===== src/rtl/seg_pkg.sv =====
// Shared display types: arbiter state encoding, blank segment pattern and digit width.
package seg_pkg;
   typedef enum logic [1:0] {IDLE, LOAD, HOLD} state_t;
   localparam logic [6:0] SEG_BLANK = 7'h7F;
   localparam int DIGIT_W = 4;
endpackage


===== src/rtl/hex_7seg.sv =====
// Hex nibble to active-low 7-segment pattern, segment a = bit 0 .. segment g = bit 6.
module hex_7seg
   import seg_pkg::*;
(
   input  logic [DIGIT_W-1:0] hex,
   output logic [6:0]         seg
);
   always_comb begin
      seg = SEG_BLANK;
      case (hex)
         4'h0: seg = 7'h40;
         4'h1: seg = 7'h79;
         4'h2: seg = 7'h24;
         4'h3: seg = 7'h30;
         4'h4: seg = 7'h19;
         4'h5: seg = 7'h12;
         4'h6: seg = 7'h02;
         4'h7: seg = 7'h78;
         4'h8: seg = 7'h00;
         4'h9: seg = 7'h10;
         4'hA: seg = 7'h08;
         4'hB: seg = 7'h03;
         4'hC: seg = 7'h46;
         4'hD: seg = 7'h21;
         4'hE: seg = 7'h06;
         default: seg = 7'h0E;
      endcase
   end
endmodule


===== src/rtl/hex_display_arbiter.sv =====
// Round-robin sharing of a 4-digit hex display between NREQ requesters; the granted value
// is latched and held for at least DWELL cycles before the display can change hands.
module hex_display_arbiter
   import seg_pkg::*;
#(
   parameter int NREQ  = 2,
   parameter int DWELL = 50_000_000,
   parameter int CW    = 26
)(
   input  logic              CLOCK_50,
   input  logic              reset,
   input  logic [NREQ-1:0]   req,
   input  logic [16*NREQ-1:0] data,
   output logic [NREQ-1:0]   grant,
   output logic [2:0]        owner,
   output logic              busy,
   output logic              shown,
   output logic [6:0]        HEX0,
   output logic [6:0]        HEX1,
   output logic [6:0]        HEX2,
   output logic [6:0]        HEX3
);
   // First requester at or above p, wrapping at NREQ: rotate so p lands on bit 0.
   function automatic logic [2:0] rr_pick(input logic [NREQ-1:0] r, input logic [2:0] p);
      logic [2*NREQ-1:0] dbl;
      logic [NREQ-1:0]   rot;
      int                off;
      int                sum;
      dbl = {r, r} >> p;
      rot = dbl[NREQ-1:0];
      off = 0;
      for (int k = NREQ - 1; k >= 0; k--) begin
         if (rot[k]) off = k;
      end
      sum = int'(p) + off;
      if (sum >= NREQ) sum = sum - NREQ;
      return 3'(sum);
   endfunction

   function automatic logic [2:0] rr_next(input logic [2:0] i);
      return (int'(i) == NREQ - 1) ? 3'd0 : i + 3'd1;
   endfunction

   state_t          state;
   logic [2:0]      sel;
   logic [2:0]      ptr;
   logic [2:0]      pick;
   logic [CW-1:0]   count;
   logic [15:0]     value;
   logic [6:0]      seg [4];

   assign pick = rr_pick(req, ptr);

   always_ff @(posedge CLOCK_50 or posedge reset) begin
      if (reset) begin
         state <= IDLE;
         sel   <= '0;
         ptr   <= '0;
         count <= '0;
         value <= '0;
         grant <= '0;
         owner <= '0;
         busy  <= 1'b0;
         shown <= 1'b0;
      end else begin
         grant <= '0;
         case (state)
            IDLE: begin
               if (|req) begin
                  sel   <= pick;
                  grant <= NREQ'(1) << pick;
                  busy  <= 1'b1;
                  state <= LOAD;
               end
            end
            LOAD: begin
               value <= 16'(data >> {sel, 4'b0000});
               owner <= sel;
               shown <= 1'b1;
               count <= '0;
               ptr   <= rr_next(sel);
               state <= HOLD;
            end
            HOLD: begin
               count <= count + 1'b1;
               // LOAD plus DWELL-1 HOLD cycles gives exactly DWELL busy cycles.
               if (count == CW'(DWELL - 2)) begin
                  busy  <= 1'b0;
                  state <= IDLE;
               end
            end
            default: state <= IDLE;
         endcase
      end
   end

   for (genvar d = 0; d < 4; d++) begin : g_digit
      hex_7seg u_dec (
         .hex (value[DIGIT_W*d +: DIGIT_W]),
         .seg (seg[d])
      );
   end

   assign HEX0 = shown ? seg[0] : SEG_BLANK;
   assign HEX1 = shown ? seg[1] : SEG_BLANK;
   assign HEX2 = shown ? seg[2] : SEG_BLANK;
   assign HEX3 = shown ? seg[3] : SEG_BLANK;
endmodule


===== config.mk =====
export PLATFORM = ihp-sg13g2
export DESIGN_NAME = hex_display_arbiter
export DESIGN_NICKNAME = d
export VERILOG_FILES = /design/src/rtl/seg_pkg.sv /design/src/rtl/hex_7seg.sv /design/src/rtl/hex_display_arbiter.sv
export SDC_FILE = /design/constraint.sdc
export NUM_CORES = 1
export LEC_CHECK = 0
export BUFFER_PORTS_ARGS = -buffer_cell sg13g2_buf_2
export CAP_MARGIN = 20
export CELL_PAD_IN_SITES_DETAIL_PLACEMENT = 0
export CELL_PAD_IN_SITES_GLOBAL_PLACEMENT = 1
export CORE_MARGIN = 18
export CORE_UTILIZATION = 40
export CTS_CLUSTER_SIZE = 5
export DETAILED_ROUTE_END_ITERATION = 10
export PLACE_DENSITY = 0.76
export RECOVER_POWER = 25
export SYNTH_ARGS = -nofsm -noshare
export SYNTH_HDL_FRONTEND = slang
export SYNTH_SLANG_ARGS = --single-unit

===== constraint.sdc =====
create_clock -name CLOCK_50 -period 1.26 [get_ports CLOCK_50]
set_input_delay 0.126 -clock CLOCK_50 [delete_from_list [all_inputs] [get_ports CLOCK_50]]
set_output_delay 0.126 -clock CLOCK_50 [all_outputs]
set_load 0.02 [all_outputs]

==> results of run 1 <==
timing repair:
item / 4_1_cts / 5_1_grt
cloned: 0 / 0
resized for setup: 25 / 52
pin swaps: 0 / 22
endpoints found under the hold margin: 0 / 0
endpoints found under the setup margin: 19 / 33
setup buffers: 0 / 34
Yosys cell counts (12+ instances only):
| cell type | number |
|---|---|
| a21o_1 | 19 |
| a21oi_1 | 32 |
| a22oi_1 | 25 |
| and2_1 | 13 |
| buf_1 | 36 |
| dfrbpq_1 | 57 |
| inv_1 | 44 |
| mux2_1 | 30 |
| nand2_1 | 34 |
| nand2b_1 | 14 |
| nand3_1 | 18 |
| nand4_1 | 14 |
| nor2_1 | 37 |
| nor2b_1 | 13 |
| nor3_1 | 23 |
| nor4_1 | 12 |
| o21ai_1 | 57 |
sequential cells by signal (all words and copies together) (netlist names):
signal,cells
busy,1
count,26
grant,2
owner,3
ptr,3
sel,3
shown,1
state,2
value,16
power breakdown:
group	total, mW	internal [mW]	switching (mW)
sequential	3.34	3.04	0.299
combinational	4.54	2.18	2.35
clock	1.51	0.971	0.541
total	9.39	6.19	3.19
cells in the final DEF (no fill, tap or decap), drive strengths merged, types with 14 or more instances in the layout:
cell type,n
mux2,30
nand2b,14
nand2,34
nand4,14
buf,203
o21ai,57
dfrbpq,57
nor3,25
nor2,37
a21o,19
a21oi,32
inv,51
a22oi,25
nand3,18
per-stage QoR:
stage / setup TNS (ns) / total power [mW] / std cells / hold slack, ns / util (%)
global route: -0.2162 / 9.978 / 680 / 0.04072 / 51.64
detailed placement: 0 / 7.044 / 622 / 0.3000 / 45.50
floorplan: 0 / 5.825 / 518 / 0.2764 / -
CTS: -0.003655 / 8.712 / 646 / 0.04574 / 48.39
finish: 0 / 9.388 / 680 / 0.06676 / 51.64
global placement: 0 / 6.965 / 622 / 0.3043 / 45.50
worst max-delay path by stage:
stage / startpoint / end / slack, ns / depth (start not counted)
floorplan: count[7] / count[22] / 0.13 / 6
global placement: count[6] / count[11] / 0.12 / 6
detailed placement: count[6] / count[11] / 0.08 / 6
CTS: value[11] / HEX2[0] / -0.004 / 5
global route: value[9] / HEX2[5] / -0.07 / 6
finish: value[9] / HEX2[2] / 0.02 / 6
worst register-to-register path, stage delays in order (launching register included):
cell,delay (ns)
dfrbpq_1,0.22
nand3_1,0.13
buf_1,0.13
nor3_2,0.12
buf_1,0.15
nand4_1,0.15
mux2_1,0.16
logic make-up (layout without fill, tap and decap cells):
group	count (synthesis)	count (layout)	share of synthesized area, %
AOI/OAI and AO/OA	135	135	18.72
DFF	57	57	38.74
and+or+nand+nor	199	199	25.05
xor gates and xnor gates	5	5	1.007
muxes	30	30	7.552
buffers and inverters	92	254	8.936
area by class of cell:
type	instances	area, um^2
fillers	1055	8568
multi-input cells	369	3879
inverters	44	243.1
repair buffers	186	1776
clock inverters	7	38.10
clock buffers	17	391.9
flip-flops and latches	57	2821
layer usage:
layer	wire length [um]	global-route usage, %	vias up
Metal2	8513	17.96	1850
Metal3	6525	10.98	68
Metal4	341	0.1419	0
Metal1	-	-	2164
Metal5	0	0	-
==> flow_metrics.tcl, run 1 <==
set metrics [dict create \
    path_max_fanout 6 \
    fmax_mhz 809.3 \
    cts_tree "done" \
    drt_iter0_markers 169 \
    setup_slack_ns 0.02431 \
    antenna_found_initial 0 \
    ys.flop_type "dfrbpq_1" \
    finalSetupViolCount 0 \
    path_delay_family "simple AND/OR/NAND/NOR gates" \
    worstHoldStart "req[0]" \
    worst_pin_slew_ns 0.3604 \
    vias_per_cell 6.003 \
    final_area_um2 9150 \
    dpl_cell_area_um2 8061 \
    run_status "finished, violations left" \
    drv_fanout 1 \
    crit_required_ns 1.13 \
    reg2reg_slack_ns 0.09 \
    syn_area_um2 7209 \
    area_delta_synth_final_pct 26.93 \
    ir_drop_uv 14240 \
    slowest_delay_ns 0.22 \
    cts_max_path_buffers 2 \
    cts.hold.buffers_added 0 \
    hpwl_um 11570 \
    cts_sinks 57 \
    timing.rr.start "count[6]" \
    antennaDiodeCount 0 \
    numCtsBuffers 17 \
    yosysTopAreaCell "dfrbpq_1" \
    routedWlPerCell_um 22.62 \
    hold_viol 0 \
    io_buffers 70 \
    power.density_nw_per_um2 1026 \
    period_minus_slack_ns 1.236 \
    worst_ep_arrival_time_ns 1.11 \
    yosysWarnings 1 \
    drive_above_1_share_pct 23.82 \
    die_h_um 170.2 \
    vias 4082 \
    holdPathStages 3 \
    gr-total-overflow 0 \
    drc 0 \
    finClkSkew_ns 0.003671 \
    num_rows 35 \
    ant_nets 0 \
    synth.avg_cell_area_um2 13.92 \
    cp_num_buf_inv 2 \
    synth_cell_types 31 \
    synth_top_area_share_pct 38.74 \
    hold_end "grant[0]" \
    timing.final.max_slew_violations 0 \
    detailedPlace.worstSlack_ns 0.08023 \
    initial_core_util_pct 40.69 \
    startpoint_type "flop" \
    worst-setup-path-type "flop to output pin" \
    routabilityCongestion 0.4457 \
    r2r_end "count[22]" \
    r2r.worst_path.cells 6 \
    ys_ff_latch 57 \
    die_w_um 170.2 \
    path_cells "buf_1 -> nor2b_2 -> nand2b_1 -> a21o_1 -> nand3_1 -> buf_2" \
    grt_pass1_wl_um 24200 \
    coreArea_um2 17720 \
    clk_pin_slew_ns 0.03 \
    drv_cap 0 \
    crit_slowest_cell "dfrbpq_2" \
    firstDrtPassIters 4 \
    grt_max_degree 17 \
    finalCritPeriodShare_pct 98.07 \
    synthTopCellsByArea "dfrbpq_1 39%, mux2_1 7.6%, o21ai_1 7.2%" \
    io_pins 71 \
    syn_inst 518 \
    endpoint_kind "output pin" \
    nWellTaps 0 \
    synth_nets 554 \
    clkLatencyLatePin_ns 0.33 \
    grt_use_total_pct 7.067 \
    hold_class "primary input to flop" \
    grt_pass1_vias 4050 \
    fin_nets 711 \
    clockRootBuffer "buf_4" \
    rsz0062_at_grt "true" \
    ys_seq_area_share_pct 38.74 \
    die-area_um2 28980 \
    maxSlewHeadroom_pct 85.63 \
    failed_checks "fanout limit" \
    routed_wl_um 15380 \
    h-tree-depth 4 \
    p_leak_nw 586.8 \
]
Power figures use the tool's default switching activity.
==> run 2: changes to the inputs <==
==> constraint.sdc (replaced) <==
create_clock -name CLOCK_50 -period 1.1 [get_ports CLOCK_50]
set_input_delay 0.11 -clock CLOCK_50 [delete_from_list [all_inputs] [get_ports CLOCK_50]]
set_output_delay 0.11 -clock CLOCK_50 [all_outputs]
set_load 0.02 [all_outputs]
==> flow_metrics.tcl, run 2 (synthesized netlist as in run 1, its figures left out) <==
set metrics [dict create \
    run_status "finished, violations left" \
    failed_checks "fanout limit, setup timing" \
    p_leak_nw 554.0 \
    path_common_cell "o21ai_1" \
    hold_class "primary input to flop" \
    layout_commonest_cell "buf_1" \
    drv_cap 0 \
    drt_iter0_markers 268 \
    endpoint_kind "output pin" \
    hpwl_um 12270 \
    firstDrtPassIters 5 \
    routedWlPerCell_um 22.92 \
    crit_slowest_cell "dfrbpq_2" \
    die_w_um 170.2 \
    layout_common_cells "104 x buf_1, 89 x buf_2, 57 x o21ai_1" \
    gr-total-overflow 0 \
    max_flop_register "count" \
    largestRegisters "count x26, value x16" \
    slowest_delay_ns 0.22 \
    maxSlewHeadroom_pct 89.59 \
    h-tree-depth 4 \
    io_buffers 70 \
    ir_drop_uv 23840 \
    die-area_um2 28980 \
    path_max_fanout 7 \
    grt_pass1_wl_um 25820 \
    die_h_um 170.2 \
    grt_max_degree 17 \
    largest_register_ffs 26 \
    routed_wl_um 16570 \
    cts_tree "done" \
    drv_fanout 1 \
    io_pins 71 \
    route.metal4.wl_um 545 \
    initial_core_util_pct 40.69 \
    timing.final.max_slew_violations 0 \
    nWellTaps 0 \
    worst-setup-path-type "flop to output pin" \
    final_area_um2 9907 \
    cts_sinks 57 \
    area_delta_synth_final_pct 37.43 \
    rsz0062_at_grt "true" \
    grt_pass1_vias 4259 \
    grt_use_total_pct 7.570 \
    antenna_found_initial 0 \
    num_rows 35 \
    holdWs_ns 0.03922 \
    finalCritPeriodShare_pct 107.7 \
    crit_required_ns 0.99 \
    numCtsBuffers 17 \
    worst_ep_arrival_time_ns 1.07 \
    fin_tns_setup_ns -1.054 \
    cts_max_path_buffers 2 \
    power.density_nw_per_um2 1158 \
    path_cells "buf_1 -> nor2b_2 -> o21ai_1 -> o21ai_1 -> a21o_1 -> buf_8" \
    antennaDiodeCount 0 \
    cts.hold.buffers_added 0 \
    startpoint_type "flop" \
    finClkSkew_ns 0.006599 \
    worst_pin_slew_ns 0.2610 \
    period_minus_slack_ns 1.185 \
    clockRootBuffer "buf_4" \
    dpl_cell_area_um2 8344 \
    coreArea_um2 17720 \
    drt-metal2-wl_um 9358 \
    route.metal3.wl_um 6669 \
    clkLatencyLatePin_ns 0.34 \
    fillCellCount 1014 \
    vias 4279 \
    drc 0 \
    drive_above_1_share_pct 30.84 \
    vias_per_cell 5.918 \
    fmax_mhz 844.1 \
    finalPower_mw 11.48 \
    finalSetupViolCount 23 \
    ant_nets 0 \
    routabilityCongestion 0.4582 \
    setup_slack_ns -0.08473 \
    hold_viol 0 \
    fin_nets 754 \
    clk_pin_slew_ns 0.03 \
]
==> run 2: final timing paths <==
path	startpoint	end	slack [ns]	depth (start not counted)
max	value[2]	HEX0[0]	-0.08	6
min	req[0]	grant[0]	0.04	3
max reg2reg	count[18]	count[23]	0.02	5
min reg2reg	busy	busy	0.31	2
max in group asynchronous	reset	value[5]	0.47	4
min in group asynchronous	reset	state[0]	0.12	2
==> run 2: what timing repair did <==
item | in CTS | in global routing
setup buffers | 38 | 15
endpoints found under the setup margin | 36 | 51
gates resized for setup | 85 | 51
pin swaps | 22 | 40
==> run 2: per-layer routing <==
layer	global-route usage [%]	up-vias	share of wire (%)
Metal1	-	2254	-
Metal2	20.45	1912	56
Metal5	0	-	0
Metal3	10.94	113	40
Metal4	0	0	3.3
==> run 2: worst max-delay path: cells and delay by family (launching register included) <==
kind,cells,cell delay [ns]
AOI/OAI and AO/OA,3,0.29
buffers and inverters,2,0.18
DFF,1,0.22
and+or+nand+nor,1,0.04
==> run 2: through the flow <==
| step | worst slack (ns) | util (%) | std cells |
|---|---|---|---|
| 2_1_floorplan | -0.008299 | - | 518 |
| 3_3_place_gp | -0.009588 | 47.10 | 647 |
| 3_5_place_dp | -0.01167 | 47.10 | 647 |
| 4_1_cts | -0.08640 | 53.82 | 709 |
| 5_1_grt | -0.1564 | 55.91 | 723 |
| 6_report | -0.08473 | 55.91 | 723 |
==> run 2: where the power goes <==
group	total, mW	switching, mW	internal (mW)
Clock	1.73	0.613	1.11
Sequential	3.85	0.360	3.49
Combinational	5.90	2.90	3.00
Total	11.5	3.88	7.60
==> run 2: cell type report <==
cell class                      instances  area, um^2  area share, %
Timing Repair Buffer                  229        2348          23.70
Multi-Input combinational cell        369        4041          40.79
Clock inverter                          7       38.10         0.3846
Inverter                               44       252.2          2.546
Clock buffer                           17       391.9          3.956
Sequential cell                        57        2836          28.63
==> run 3: changes to the inputs <==
--- a/config.mk
+++ b/config.mk
@@ -10,10 +10,10 @@
 export CELL_PAD_IN_SITES_DETAIL_PLACEMENT = 0
 export CELL_PAD_IN_SITES_GLOBAL_PLACEMENT = 1
 export CORE_MARGIN = 18
-export CORE_UTILIZATION = 40
+export CORE_UTILIZATION = 48
 export CTS_CLUSTER_SIZE = 5
 export DETAILED_ROUTE_END_ITERATION = 10
-export PLACE_DENSITY = 0.76
+export PLACE_DENSITY = 0.86
 export RECOVER_POWER = 25
 export SYNTH_ARGS = -nofsm -noshare
 export SYNTH_HDL_FRONTEND = slang
==> constraint.sdc (replaced) <==
create_clock -name CLOCK_50 -period 1.4 [get_ports CLOCK_50]
set_input_delay 0.14 -clock CLOCK_50 [delete_from_list [all_inputs] [get_ports CLOCK_50]]
set_output_delay 0.14 -clock CLOCK_50 [all_outputs]
set_load 0.02 [all_outputs]
==> flow_metrics.tcl, run 3 (synthesized netlist as in run 1, its figures left out) <==
set metrics [dict create \
    die-area_um2 25140 \
    drt-metal2-wl_um 8180 \
    routabilityCongestion 0.5301 \
    antenna_found_initial 0 \
    io_pins 71 \
    coreArea_um2 14750 \
    fin_tns_setup_ns 0 \
    p_leak_nw 430.4 \
    finalPower_mw 7.788 \
    endpoint_kind "output pin" \
    layout_commonest_cell "buf_2" \
    routed_wl_um 15050 \
    cts.hold.buffers_added 0 \
    cts_sinks 57 \
    grt_max_degree 17 \
    route.metal3.wl_um 6361 \
    fin_nets 678 \
    multi_input_area_um2 3808 \
    drv_cap 0 \
    hold_class "primary input to flop" \
    ant_nets 0 \
    grt_use_total_pct 7.949 \
    detailedPlace.worstSlack_ns 0.1142 \
    grt_pass1_vias 3897 \
    crit_required_ns 1.26 \
    largest_register_ffs 26 \
    vias 4040 \
    cp_num_buf_inv 3 \
    area_delta_synth_final_pct 18.50 \
    antennaDiodeCount 0 \
    h-tree-depth 4 \
    hpwl_um 11500 \
    nWellTaps 0 \
    startpoint_type "flop" \
    drv_fanout 1 \
    worst_ep_arrival_time_ns 1.16 \
    drive_above_1_share_pct 17.47 \
    route.metal4.wl_um 500 \
    timing.rr.start "count[3]" \
    largestRegisters "count x26, value x16" \
    drc 0 \
    gr-total-overflow 0 \
    clockRootBuffer "buf_4" \
    path_max_fanout 7 \
    layout_common_cells "79 x buf_2, 73 x buf_1, 57 x o21ai_1" \
    routedWlPerCell_um 23.26 \
    io_buffers 70 \
    period_minus_slack_ns 1.299 \
    firstDrtPassIters 4 \
    seqCellArea_um2 2801 \
    die_w_um 158.5 \
    vias_per_cell 6.244 \
    setup_slack_ns 0.1010 \
    crit_start "value[7]" \
    fillCellCount 846 \
    cts_max_path_buffers 2 \
    worst_pin_slew_ns 0.3637 \
    hold_viol 0 \
    num_rows 32 \
    finalCritPeriodShare_pct 92.79 \
    max_flop_register "count" \
    maxSlewHeadroom_pct 85.50 \
    finClkSkew_ns 0.005277 \
    run_status "finished, violations left" \
    fmax_mhz 769.8 \
    initial_core_util_pct 48.88 \
    timing.final.max_slew_violations 0 \
    ir_drop_uv 13490 \
    top_layer "Metal5" \
    power.density_nw_per_um2 911.7 \
    numCtsBuffers 17 \
    finalSetupViolCount 0 \
    slowest_delay_ns 0.20 \
    path_cells "buf_1 -> inv_2 -> nor3_1 -> o21ai_1 -> nand2_1 -> buf_2" \
    die_h_um 158.5 \
    cts_tree "done" \
    clkLatencyLatePin_ns 0.33 \
    worst-setup-path-type "flop to output pin" \
    drt_iter0_markers 217 \
    clk_pin_slew_ns 0.03 \
    grt_pass1_wl_um 23790 \
    failed_checks "fanout limit" \
    path_delay_family "buffers and inverters" \
    worstHoldStart "req[0]" \
    crit_slowest_cell "dfrbpq_1" \
]
## run 3: layout make-up
cell class,instances,area share (%)
multi-input cells,369,44.58
flip-flops and latches,57,32.80
repair buffers,153,14.76
clock buffers,17,4.588
inverters,44,2.825
clock inverters,7,0.4460
## run 3: worst register-to-register path, stage by stage, from the launching register on
cell and delay (ns):
dfrbpq_1 0.22, nand4_1 0.16, buf_1 0.11, buf_1 0.16, buf_1 0.15, nor4_1 0.17
a22oi_1 0.09, o21ai_1 0.10
## run 3: path summary, 6_finish.rpt
check | end | slack [ns] | depth (start not counted)
setup / recovery | HEX1[3] | 0.10 | 6
hold / removal | grant[0] | 0.07 | 3
setup reg to reg | count[24] | 0.12 | 7
hold reg to reg | owner[0] | 0.32 | 1
max in group asynchronous | value[8] | 0.74 | 4
min in group asynchronous | count[22] | 0.10 | 2
## run 3: routing by layer
| layer | vias to the layer above | track usage [%] |
|---|---|---|
| Metal3 | 111 | 11.84 |
| Metal4 | 2 | 0 |
| Metal5 | - | 0 |
| Metal2 | 1823 | 21.09 |
| Metal1 | 2104 | - |
## run 3: through the flow
step                instance area, um^2  utilization, %  instances  hold slack, ns
global route                       8542           57.92        647         0.05313
floorplan                          7209               -        518          0.2764
detailed placement                 8052           54.60        622          0.3073
global placement                   8045           54.55        621          0.3041
finish                             8542           57.92        647         0.06791
CTS                                8482           57.52        646         0.05252
## run 3: report_power, final
part	switching (mW)	total, mW	internal, mW
registers	0.276	2.98	2.71
clock network	0.498	1.37	0.874
logic	1.99	3.43	1.44
total	2.77	7.79	5.02
## run 3: what timing repair did
action,CTS,global route
setup buffers,0,1
endpoints found under the hold margin,0,0
gates resized for setup,0,23
endpoints found under the setup margin,0,22
